File: src/rtl/ps2_ascii_decoder.sv
// PS/2 Set 2 scan-code to ASCII decoder with prefix FSM, Shift tracking and
// a show-ahead output FIFO with sticky overflow flag.
module ps2_ascii_decoder #(
    parameter int FIFO_DEPTH      = 8,
    parameter int HEX_LETTERS     = 1,
    parameter int RAW_PASSTHROUGH = 0
) (
    input  logic                          clk,
    input  logic                          rst_n,
    input  logic                          scan_valid,
    input  logic [7:0]                    scan_code,
    input  logic                          rd_en,
    output logic [7:0]                    ascii_code,
    output logic                          ascii_valid,
    output logic                          fifo_full,
    output logic [$clog2(FIFO_DEPTH):0]   fifo_count,
    output logic                          overflow,
    output logic                          shift_active
);
    localparam int AW = $clog2(FIFO_DEPTH);
    localparam int CW = AW + 1;

    typedef enum logic [1:0] {IDLE, EXT, BRK, EXT_BRK} state_t;

    typedef struct packed {
        logic       push;
        logic [7:0] data;
    } dec_t;

    state_t state, state_nxt;
    logic   make_n, make_e, brk_n;
    logic   shift_l, shift_r;
    dec_t   dec;

    logic [FIFO_DEPTH-1:0][7:0] mem;
    logic [AW-1:0]              wptr, rptr;
    logic [CW-1:0]              count;
    logic                       empty, full, pop, push;

    // ---------------- prefix FSM ----------------
    always_ff @(posedge clk or negedge rst_n) begin
        if (!rst_n) state <= IDLE;
        else        state <= state_nxt;
    end

    always_comb begin
        state_nxt = state;
        make_n    = 1'b0;
        make_e    = 1'b0;
        brk_n     = 1'b0;
        if (scan_valid) begin
            case (state)
                IDLE: begin
                    if (scan_code == 8'hE0)      state_nxt = EXT;
                    else if (scan_code == 8'hF0) state_nxt = BRK;
                    else                         make_n    = 1'b1;
                end
                EXT: begin
                    if (scan_code == 8'hE0)      state_nxt = EXT;
                    else if (scan_code == 8'hF0) state_nxt = EXT_BRK;
                    else begin
                        make_e    = 1'b1;
                        state_nxt = IDLE;
                    end
                end
                BRK: begin
                    if (scan_code != 8'hF0) begin
                        brk_n     = 1'b1;
                        state_nxt = IDLE;
                    end
                end
                EXT_BRK: begin
                    // extended breaks carry no state we track
                    if (scan_code != 8'hF0) state_nxt = IDLE;
                end
                default: state_nxt = IDLE;
            endcase
        end
    end

    // ---------------- Shift tracking ----------------
    always_ff @(posedge clk or negedge rst_n) begin
        if (!rst_n) begin
            shift_l <= 1'b0;
            shift_r <= 1'b0;
        end else begin
            if (make_n && scan_code == 8'h12) shift_l <= 1'b1;
            if (brk_n  && scan_code == 8'h12) shift_l <= 1'b0;
            if (make_n && scan_code == 8'h59) shift_r <= 1'b1;
            if (brk_n  && scan_code == 8'h59) shift_r <= 1'b0;
        end
    end

    assign shift_active = shift_l | shift_r;

    // ---------------- make-code mapping ----------------
    function automatic dec_t letter(input logic [7:0] lc, input logic [7:0] raw, input logic sh);
        dec_t d;
        if (HEX_LETTERS != 0) begin
            d.push = 1'b1;
            d.data = sh ? (lc - 8'h20) : lc;
        end else begin
            d.push = (RAW_PASSTHROUGH != 0);
            d.data = raw;
        end
        return d;
    endfunction

    always_comb begin
        dec.push = 1'b0;
        dec.data = scan_code;
        if (make_n) begin
            dec.push = 1'b1;
            case (scan_code)
                8'h12, 8'h59: dec.push = 1'b0;
                8'h45: dec.data = 8'h30;
                8'h16: dec.data = 8'h31;
                8'h1E: dec.data = 8'h32;
                8'h26: dec.data = 8'h33;
                8'h25: dec.data = 8'h34;
                8'h2E: dec.data = 8'h35;
                8'h36: dec.data = 8'h36;
                8'h3D: dec.data = 8'h37;
                8'h3E: dec.data = 8'h38;
                8'h46: dec.data = 8'h39;
                8'h5A: dec.data = 8'h0D;
                8'h29: dec.data = 8'h20;
                8'h66: dec.data = 8'h08;
                8'h1C: dec = letter(8'h61, scan_code, shift_active);
                8'h32: dec = letter(8'h62, scan_code, shift_active);
                8'h21: dec = letter(8'h63, scan_code, shift_active);
                8'h23: dec = letter(8'h64, scan_code, shift_active);
                8'h24: dec = letter(8'h65, scan_code, shift_active);
                8'h2B: dec = letter(8'h66, scan_code, shift_active);
                default: dec.push = (RAW_PASSTHROUGH != 0);
            endcase
        end else if (make_e && scan_code == 8'h5A) begin
            dec.push = 1'b1;
            dec.data = 8'h0D;
        end
    end

    // ---------------- output FIFO ----------------
    assign empty = (count == '0);
    assign full  = (count == CW'(FIFO_DEPTH));
    assign pop   = rd_en & ~empty;
    // a pop frees the slot the push lands in, so full+pop still accepts
    assign push  = dec.push & (~full | pop);

    always_ff @(posedge clk) begin
        if (push) mem[wptr] <= dec.data;
    end

    always_ff @(posedge clk or negedge rst_n) begin
        if (!rst_n) begin
            wptr     <= '0;
            rptr     <= '0;
            count    <= '0;
            overflow <= 1'b0;
        end else begin
            if (push) wptr <= wptr + 1'b1;
            if (pop)  rptr <= rptr + 1'b1;
            if (push && !pop)      count <= count + 1'b1;
            else if (pop && !push) count <= count - 1'b1;
            if (dec.push && !push) overflow <= 1'b1;
        end
    end

    assign ascii_valid = ~empty;
    assign ascii_code  = empty ? 8'h00 : mem[rptr];
    assign fifo_full   = full;
    assign fifo_count  = count;
endmodule

File: config.mk
export PLATFORM = ihp-sg13g2
export DESIGN_NAME = ps2_ascii_decoder
export DESIGN_NICKNAME = d
export VERILOG_FILES = /design/src/rtl/ps2_ascii_decoder.sv
export SDC_FILE = /design/constraint.sdc
export NUM_CORES = 1
export LEC_CHECK = 0
export ABC_AREA = 1
export BUFFER_PORTS_ARGS = -buffer_cell sg13g2_buf_2
export CAP_MARGIN = 10
export CORE_ASPECT_RATIO = 0.9
export CORE_MARGIN = 20
export CORE_UTILIZATION = 35
export CTS_CLUSTER_DIAMETER = 80
export CTS_CLUSTER_SIZE = 7
export DETAILED_ROUTE_END_ITERATION = 12
export PLACE_DENSITY = 0.54
export SYNTH_ARGS = -nofsm -noshare
export SYNTH_HDL_FRONTEND = slang
export SYNTH_SLANG_ARGS = --single-unit
File: constraint.sdc
create_clock -name clk -period 1.5 [get_ports clk]
set_clock_uncertainty 0.15 [all_clocks]
set_input_delay 0.15 -clock clk [delete_from_list [all_inputs] [get_ports clk]]
set_output_delay 0.15 -clock clk [all_outputs]
set_load 0.02 [all_outputs]
==> flow_metrics.py, run 1 <==
metrics = {
    "outcome": {
        "status": "complete, but fails checks",
        "violations": "max-fanout violations, negative setup slack",
    },
    "grt": {
        "grt_pass1_vias": 4328,
        "grt_use_total": 0.0651,
        "antenna_found_initial": 0,
        "grt_overflow": 0,
        "grt_max_degree": 17,
        "grt_pass1_wl_um": 27200,
    },
    "synth": {
        "yosysWarningCount": 1,
        "syn-cell-area_um2": 7880,
        "syn_inst": 535,
        "yosys.area.top_type": "dfrbpq_1",
        "ys_seq_area_frac": 0.491,
        "synth-seq-cells": 79,
        "synth.area.top_cells": "dfrbpq_1 49%, a21oi_1 9.2%, nor2_1 6.4%",
        "postSynthAreaPerCell_um2": 14.7,
        "synth_cell_types": 31,
        "yosysTopAreaCellShare": 0.491,
    },
    "finish": {
        "drive_gt1_frac": 0.368,
        "nets": 819,
        "register_area_um2": 3880,
        "area_growth_pct": 52.2,
        "nFillCells": 1172,
        "n_antenna_cell": 0,
        "fin_util": 0.558,
        "fin_cells": 806,
        "multi_input_area_um2": 3950,
    },
    "timing": {
        "period_minus_slack_ns": 1.67,
        "max_slew.worst_pin.slew_ns": 0.311,
        "tns_ns": -7.58,
        "finalHoldViolations": 0,
        "timing.hold.ws_ns": 0.0193,
        "grt_setup_unrepaired": "true",
        "relSlewSlack": 0.876,
        "setup_viol": 69,
        "drv_fanout": 1,
        "worst_slack_ns": -0.173,
        "final_max_slew_viol_count": 0,
        "period_share": 1.12,
        "max_freq_ghz": 0.598,
    },
    "clock_network": {
        "path_clk_slew_ns": 0.03,
        "cts_tree": "done",
        "cts_root_buf": "buf_8",
        "clock_sinks": 79,
        "worstSkewPairLatency_ns": 0.29,
        "htree_levels": 4,
        "numCtsBuffers": 17,
        "clk_path_buf_depth": 2,
    },
    "floorplanning": {
        "dieArea_um2": 36100,
        "rows": 36,
        "pin_count": 28,
        "die_h_um": 182,
        "taps": 0,
        "die_width_um": 198,
        "start_util": 0.367,
        "design.core.area_um2": 21500,
    },
    "pwr": {
        "leakage_uw": 0.698,
        "power_uw": 8820,
        "power_density_nw_per_um2": 736,
        "vdd_drop_max_v": 0.0227,
    },
    "routing": {
        "drt_iter0_markers": 243,
        "vias": 4314,
        "wl_um": 17400,
        "wl_metal2_um": 9280,
        "drtAntennaViolNets": 0,
        "first_pass_iters": 4,
        "wire_per_inst_um": 21.6,
        "via_per_inst": 5.35,
        "dr_wl_metal3_um": 7500,
        "drc": 0,
        "wl_metal4_um": 654,
    },
    "placement": {
        "gp_congestion": 0.492,
        "dp_cells": 709,
        "hpwl_um": 12200,
        "io_buffers": 27,
    },
    "hold_path": {
        "hold_start": "scan_valid",
        "hp-class": "in -> reg",
    },
    "setup_path": {
        "critical_path_arrival_ns": 1.71,
        "cp.required_ns": 1.53,
        "worst-r2r-cell-count": 16,
        "cp-startpoint": "scan_code[6]",
        "end_kind": "flip-flop",
        "r2r_slack_ns": -0.03,
        "rr_endpoint": "mem[5]$_DFFE_PP_",
        "crit_type": "in -> reg",
        "worstPathMaxFanout": 8,
        "endpoint": "mem[5]$_DFFE_PP_",
        "startpoint_type": "input port",
        "r2r_start": "state[1]$_DFFE_PN0P_",
    },
    "run": {
        "drv_cap": 0,
    },
}
## flip-flops by register name, summed over array words and instances (netlist names)
signal,flops
mem,64
fifo_count,4
rptr,3
wptr,3
state,2
overflow,1
shift_l,1
shift_r,1
## through the flow
| stage | instance area, um^2 | setup WS, ns |
|---|---|---|
| after global placement | 9550 | -0.336 |
| final | 12000 | -0.173 |
| after floorplan | 8630 | -0.165 |
| after CTS | 11000 | 0.000790 |
| after global routing | 12000 | -0.248 |
| after detailed placement | 9550 | -0.387 |
## power breakdown
part	total [uW]	internal [uW]	switching [uW]
Sequential	3820	3530	285
Combinational	2710	1360	1350
Clock	2300	1600	699
## repair_timing
item                                    4_1_cts  5_1_grt
resized for setup                            45      130
endpoints found under the setup margin       60       78
endpoints found under the hold margin         4        0
pin swaps                                    21       36
hold buffers                                  1        0
setup buffers                                60       29
## placed cells by master, fill, tap and decap left out, types with 9 or more instances in the layout
cell	synthesis	routed
buf_4	1	9
nor2_1	69	17
inv_2	6	11
dfrbpq_1	79	76
a21oi_1	80	33
buf_2	3	32
a21oi_2	5	52
nand3_1	21	21
buf_1	15	129
buf_16	0	22
tiehi	1	64
o21ai_1	38	38
inv_1	56	48
a22oi_1	10	10
nand2_1	57	34
nand2_2	10	33
nor2_2	17	69
buf_8	5	38
nor3_2	8	10
## cells by family after synthesis
group	synth area share
AOI/OAI and AO/OA	0.161
and+or+nand+nor	0.250
buffers and inverters	0.0825
other	0.000921
DFF	0.491
xor gates and xnor gates	0.0147
## metal layers
metal   GRT usage  vias to the layer above  share of wire
Metal1          -                     2307              -
Metal2      0.160                     1889           0.53
Metal3      0.104                      118           0.43
Metal4    0.00246                        0          0.038
Metal5          0                        -              0
## area by class of cell
| cell class | instances | area share |
|---|---|---|
| sequential | 79 | 0.323 |
| clock buffer | 17 | 0.0625 |
| timing repair buffer | 214 | 0.210 |
| inverter | 65 | 0.0350 |
| tie | 64 | 0.0388 |
| multi-input combinational | 366 | 0.330 |
| clock inverter | 1 | 0.000454 |
## synth_stat cells
library cell and instances:
buf_1 15, nand4_1 2, nand2b_1 4, inv_4 3, and2_1 2, nor2_1 69
inv_2 6, dfrbpq_1 79, tiehi 1, nor4_1 6, o21ai_1 38, nor3_1 6
a21oi_2 5, nor2b_2 1, nand2_1 57, nor2b_1 11, and3_1 8, nand3b_1 1
nand3_1 21, buf_8 5, nor2_2 17, inv_1 56, buf_4 1, and4_1 1
a21oi_1 80, buf_2 3, nand2_2 10, xnor2_1 8, a22oi_1 10, nor3_2 8
a221oi_1 1
## critical path, stage by stage
cell,delay [ns]
buf_16,0.06
nor2_2,0.10
nand2_2,0.13
buf_1,0.10
nor4_2,0.20
nor3_2,0.09
nand2_2,0.05
nand2_2,0.06
nand2_2,0.05
nand2_2,0.08
nor2_2,0.10
inv_4,0.05
buf_8,0.08
nor3_2,0.10
buf_2,0.12
buf_8,0.09
nor2_2,0.03
a21oi_2,0.05
## worst min-delay path by stage
stage	cells past startpoint	to	slack, ns
finish	4	shift_l$_DFFE_PN0P_	0.02
global route	4	shift_r$_DFFE_PN0P_	0.05
floorplan	0	fifo_count[0]$_DFFE_PN0P_	0.1
detailed placement	1	mem[63]$_DFFE_PP_	0.12
global placement	1	mem[63]$_DFFE_PP_	0.12
CTS	4	shift_l$_DFFE_PN0P_	0.007
Power figures use the tool's default switching activity.
==> run 2, diff against run 1 <==
SKIP_LAST_GASP = 1   (was unset)
==> run 2 against run 1 <==
Effect of this change:
- the run still ends with max-fanout violations, negative setup slack unresolved
- combinational power is 4% higher
- setup slack better by 0.016 ns
- global-route usage unchanged
- sequential cell count did not move
- final cell count up 0.12%
- first-iteration DRC count grew 2.5%
- via count rose by 0.63%
- highest routed layer unchanged
==> flow_metrics.py, run 2 (synthesis gave the netlist of run 1 again) <==
metrics = {
    "setup_path": {
        "rr_endpoint": "mem[5]$_DFFE_PP_",
        "critical_path_arrival_ns": 1.69,
        "cp.required_ns": 1.53,
        "crit_type": "in -> reg",
        "r2r_start": "state[1]$_DFFE_PN0P_",
        "r2r_slack_ns": -0.03,
        "worst-r2r-cell-count": 16,
        "end_kind": "flip-flop",
        "worstPathMaxFanout": 8,
        "endpoint": "mem[5]$_DFFE_PP_",
        "startpoint_type": "input port",
        "cp-startpoint": "scan_code[6]",
    },
    "finish": {
        "nets": 820,
        "largest_reg_flops": 64,
        "drive_gt1_frac": 0.363,
        "regMostFlops": "mem",
        "layout_commonest_cell": "buf_1",
        "n_antenna_cell": 0,
        "fin_util": 0.560,
        "fin_cells": 807,
        "area_growth_pct": 52.8,
        "nFillCells": 1171,
        "most-common-layout-cells": "133 x buf_1, 75 x dfrbpq_1, 68 x nor2_2, 64 x tiehi, 53 x a21oi_2",
    },
    "clock_network": {
        "cts_root_buf": "buf_8",
        "clk_path_buf_depth": 2,
        "htree_levels": 4,
        "path_clk_slew_ns": 0.03,
        "clock_sinks": 79,
        "numCtsBuffers": 17,
        "cts_tree": "done",
        "worstSkewPairLatency_ns": 0.29,
    },
    "run": {
        "drv_cap": 0,
    },
    "routing": {
        "wl_metal2_um": 9300,
        "drtAntennaViolNets": 0,
        "dr_wl_metal3_um": 7570,
        "vias": 4341,
        "via_per_inst": 5.38,
        "wl_um": 17400,
        "wire_per_inst_um": 21.6,
        "first_pass_iters": 4,
        "wl_metal4_um": 565,
        "drc": 0,
        "drt_iter0_markers": 249,
    },
    "placement": {
        "io_buffers": 27,
        "dp_cells": 709,
        "hpwl_um": 12200,
        "gp_congestion": 0.492,
        "pre_cts_ws_ns": -0.387,
    },
    "pwr": {
        "sequentialPowerShare": 0.428,
        "leakage_uw": 0.696,
        "power_uw": 8920,
        "vdd_drop_max_v": 0.0227,
        "p_int_uw": 6580,
        "p_sw_uw": 2340,
        "combinationalPowerShare": 0.315,
        "clock_power_share": 0.257,
        "switching_share": 0.262,
        "power_density_nw_per_um2": 741,
    },
    "grt": {
        "antenna_found_initial": 0,
        "grt_pass1_vias": 4328,
        "grt_use_total": 0.0651,
        "grt_pass1_wl_um": 27200,
        "grt_max_degree": 17,
        "grt_overflow": 0,
    },
    "timing": {
        "drv_fanout": 1,
        "finalHoldViolations": 0,
        "grt_setup_unrepaired": "true",
        "relSlewSlack": 0.881,
        "max_freq_ghz": 0.603,
        "setup_viol": 69,
        "period_share": 1.11,
        "tns_ns": -6.73,
        "max_slew.worst_pin.slew_ns": 0.299,
        "final_max_slew_viol_count": 0,
        "period_minus_slack_ns": 1.66,
        "worst_slack_ns": -0.158,
    },
    "outcome": {
        "violations": "max-fanout violations, negative setup slack",
        "status": "complete, but fails checks",
    },
    "floorplanning": {
        "taps": 0,
        "design.core.area_um2": 21500,
        "dieArea_um2": 36100,
        "rows": 36,
        "die_h_um": 182,
        "pin_count": 28,
        "start_util": 0.367,
        "die_width_um": 198,
    },
    "hold_path": {
        "hp-class": "in -> reg",
    },
}
[run 2: cell count changes in the layout (fill, tap and decap cells not counted), moves of 3 or more]
cell and delta:
nand2_2 -3, nand2_1 +3, buf_1 +4, buf_2 -6
[run 2: how the worst min path moves through the flow]
stage,start,depth (start not counted),slack [ns],to
finish,scan_valid,4,0.02,shift_l$_DFFE_PN0P_
global route,scan_valid,4,0.05,shift_r$_DFFE_PN0P_
CTS,scan_valid,4,0.007,shift_l$_DFFE_PN0P_
detailed placement,mem[63]$_DFFE_PP_,1,0.12,mem[63]$_DFFE_PP_
global placement,mem[63]$_DFFE_PP_,1,0.12,mem[63]$_DFFE_PP_
floorplan,rst_n,0,0.1,fifo_count[0]$_DFFE_PN0P_
[run 2: power by group through the flow]
stage | Sequential, uW | Combinational (uW) | Clock, uW
final | 3820 | 2810 | 2290
after detailed placement | 3800 | 1980 | 0
after CTS | 3780 | 2180 | 2330
after floorplan | 3720 | 1300 | 0
after global placement | 3780 | 1970 | 0
after global routing | 3870 | 3080 | 2410
[run 2: cell type report]
class | instances | area [um^2] | area share
inverter | 65 | 421 | 0.0350
clock inverter | 1 | 5.44 | 0.000452
multi-input combinational | 366 | 3940 | 0.328
sequential | 79 | 3880 | 0.322
timing repair buffer | 215 | 2580 | 0.214
tie | 64 | 464 | 0.0386
clock buffer | 17 | 749 | 0.0622
[run 2: layer usage]
metal   GRT usage  part of all wire
Metal2      0.160              0.53
Metal3      0.104              0.43
Metal4    0.00246             0.032
Metal5          0                 0
[run 2: through the flow]
step	area (um^2)	hold slack [ns]
2_1_floorplan	8630	0.0970
3_3_place_gp	9550	0.118
3_5_place_dp	9550	0.118
4_1_cts	11000	0.00735
5_1_grt	12000	0.0514
6_report	12000	0.0198
[run 2: worst max-delay path: stages]
cell and delay (ns):
buf_16 0.06, nor2_2 0.11, nand2_2 0.13, buf_1 0.10, nor4_2 0.20, nor3_2 0.08, nand2_2 0.05, nand2_2 0.06
nand2_2 0.05, nand2_2 0.08, nor2_2 0.10, inv_4 0.05, buf_8 0.08, nor3_2 0.10, buf_2 0.12, buf_8 0.09
nor2_2 0.03, a21oi_2 0.05
[run 2: timing repair]
action	CTS	global route
resized for setup	44	131
hold buffers	1	0
setup endpoints to repair	60	78
endpoints found under the hold margin	4	0
gates cloned	0	0
pin swaps	21	38
setup buffers	60	30
==> run 3, diff against run 2 <==
CORE_UTILIZATION = 28   (was 35)
PLACE_DENSITY = 0.45   (was 0.54)
SKIP_CTS_REPAIR_TIMING = 1   (was unset)
==> run 3 against run 2 <==
Effect of this change:
- the run still ends with max-fanout violations, negative setup slack unresolved
- maximum frequency grew 0.73%
- register-to-register slack worse by 0.07 ns
- final area decreased by 3.1%
- critical path type unchanged
- worst hold slack improved by 0.056 ns
==> flow_metrics.py, run 3 (synthesis gave the netlist of run 1 again) <==
metrics = {
    "timing": {
        "drv_fanout": 1,
        "grt_setup_unrepaired": "true",
        "max_slew.worst_pin.slew_ns": 0.251,
        "timing.hold.ws_ns": 0.0756,
        "relSlewSlack": 0.900,
        "period_minus_slack_ns": 1.65,
        "max_freq_ghz": 0.608,
        "finalHoldViolations": 0,
        "final_max_slew_viol_count": 0,
        "period_share": 1.10,
        "worst_slack_ns": -0.146,
        "setup_viol": 68,
    },
    "hold_path": {
        "whs_path_depth": 4,
        "hp-class": "in -> reg",
    },
    "placement": {
        "io_buffers": 27,
        "hpwl_um": 13200,
        "gp_congestion": 0.475,
    },
    "finish": {
        "nets": 789,
        "drive_gt1_frac": 0.347,
        "regMostFlops": "mem",
        "most-common-layout-cells": "98 x buf_1, 76 x dfrbpq_1, 64 x tiehi, 61 x nor2_2, 52 x inv_1",
        "layout_commonest_cell": "buf_1",
        "largest_reg_flops": 64,
        "n_antenna_cell": 0,
        "area_growth_pct": 48.2,
    },
    "grt": {
        "grt_pass1_wl_um": 26100,
        "antenna_found_initial": 0,
        "grt_overflow": 0,
        "grt_max_degree": 17,
        "grt_pass1_vias": 4192,
        "grt_use_total": 0.0524,
    },
    "clock_network": {
        "cts_root_buf": "buf_8",
        "clk_path_buf_depth": 2,
        "htree_levels": 4,
        "clock_sinks": 79,
        "worstSkewPairLatency_ns": 0.29,
        "path_clk_slew_ns": 0.03,
        "cts_tree": "done",
        "numCtsBuffers": 17,
    },
    "pwr": {
        "leakage_uw": 1.07,
        "vdd_drop_max_v": 0.00905,
        "power_density_nw_per_um2": 751,
        "power_uw": 8770,
    },
    "routing": {
        "drt_iter0_markers": 140,
        "drc": 0,
        "vias": 4087,
        "first_pass_iters": 4,
        "via_per_inst": 5.27,
        "drtAntennaViolNets": 0,
        "wl_um": 17000,
        "wire_per_inst_um": 21.9,
    },
    "floorplanning": {
        "die_width_um": 217,
        "die_h_um": 199,
        "taps": 0,
        "rows": 41,
        "dieArea_um2": 43200,
        "design.core.area_um2": 27300,
        "pin_count": 28,
        "start_util": 0.288,
    },
    "setup_path": {
        "worst-r2r-cell-count": 15,
        "cp.required_ns": 1.51,
        "critical_path_arrival_ns": 1.66,
        "crit_type": "in -> reg",
        "end_kind": "flip-flop",
        "worstPathMaxFanout": 5,
        "startpoint_type": "input port",
    },
    "outcome": {
        "violations": "max-fanout violations, negative setup slack",
        "status": "complete, but fails checks",
    },
    "run": {
        "drv_cap": 0,
    },
}
## run 3: layout make-up
class / count / area (um^2)
inverters: 65 / 397
clock buffers: 17 / 749
clock inverters: 1 / 5.44
flip-flops and latches: 79 / 3880
tie cells: 64 / 464
multi-input cells: 366 / 3840
fillers: 1695 / 15600
repair buffers: 184 / 2340
## run 3: worst paths after layout
| path | from | to | slack [ns] |
|---|---|---|---|
| min reg2reg | mem[55]$_DFFE_PP_ | mem[55]$_DFFE_PP_ | 0.13 |
| max | scan_code[7] | mem[10]$_DFFE_PP_ | -0.15 |
| max in group asynchronous | rst_n | wptr[2]$_DFFE_PN0P_ | 0.66 |
| min in group asynchronous | rst_n | fifo_count[2]$_DFFE_PN0P_ | 0.31 |
| min | rd_en | rptr[0]$_DFFE_PN0P_ | 0.08 |
| max reg2reg | state[0]$_DFFE_PN0P_ | mem[10]$_DFFE_PP_ | -0.10 |
## run 3: critical path: stages
cell and delay [ns]:
buf_16 0.06, nor2_2 0.10, nand2_2 0.12, buf_1 0.11, nor4_2 0.18, nor3_2 0.09, nand2_2 0.04, nand2_2 0.05
nand2_2 0.05, nand2_2 0.09, nor2_2 0.09, inv_2 0.05, buf_1 0.07, nor3_2 0.16, buf_2 0.16, nand2_2 0.05
o21ai_1 0.04
## run 3: per-layer routing
layer   wire, um  vias up  global-route usage
Metal1         -     2243                   -
Metal2      8970     1792               0.124
Metal3      7780       52              0.0895
Metal4       276        0            0.000208
Metal5         0        -                   0
## run 3: where the power goes
| group | internal [uW] | switching [uW] |
|---|---|---|
| Sequential | 3530 | 279 |
| Clock | 1600 | 686 |
| Combinational | 1320 | 1350 |
## run 3: metrics by stage
step           utilization  setup TNS, ns  cell area [um^2]  std cells  worst slack, ns
5_1_grt              0.427         -13.26             11700        776           -0.249
2_1_floorplan            -          -7.65              8630        598           -0.165
4_1_cts              0.384          -4.00             10500        744           -0.198
3_5_place_dp         0.356         -21.45              9720        726           -0.411
6_report             0.427          -5.58             11700        776           -0.146
3_3_place_gp         0.356         -22.01              9720        726           -0.403
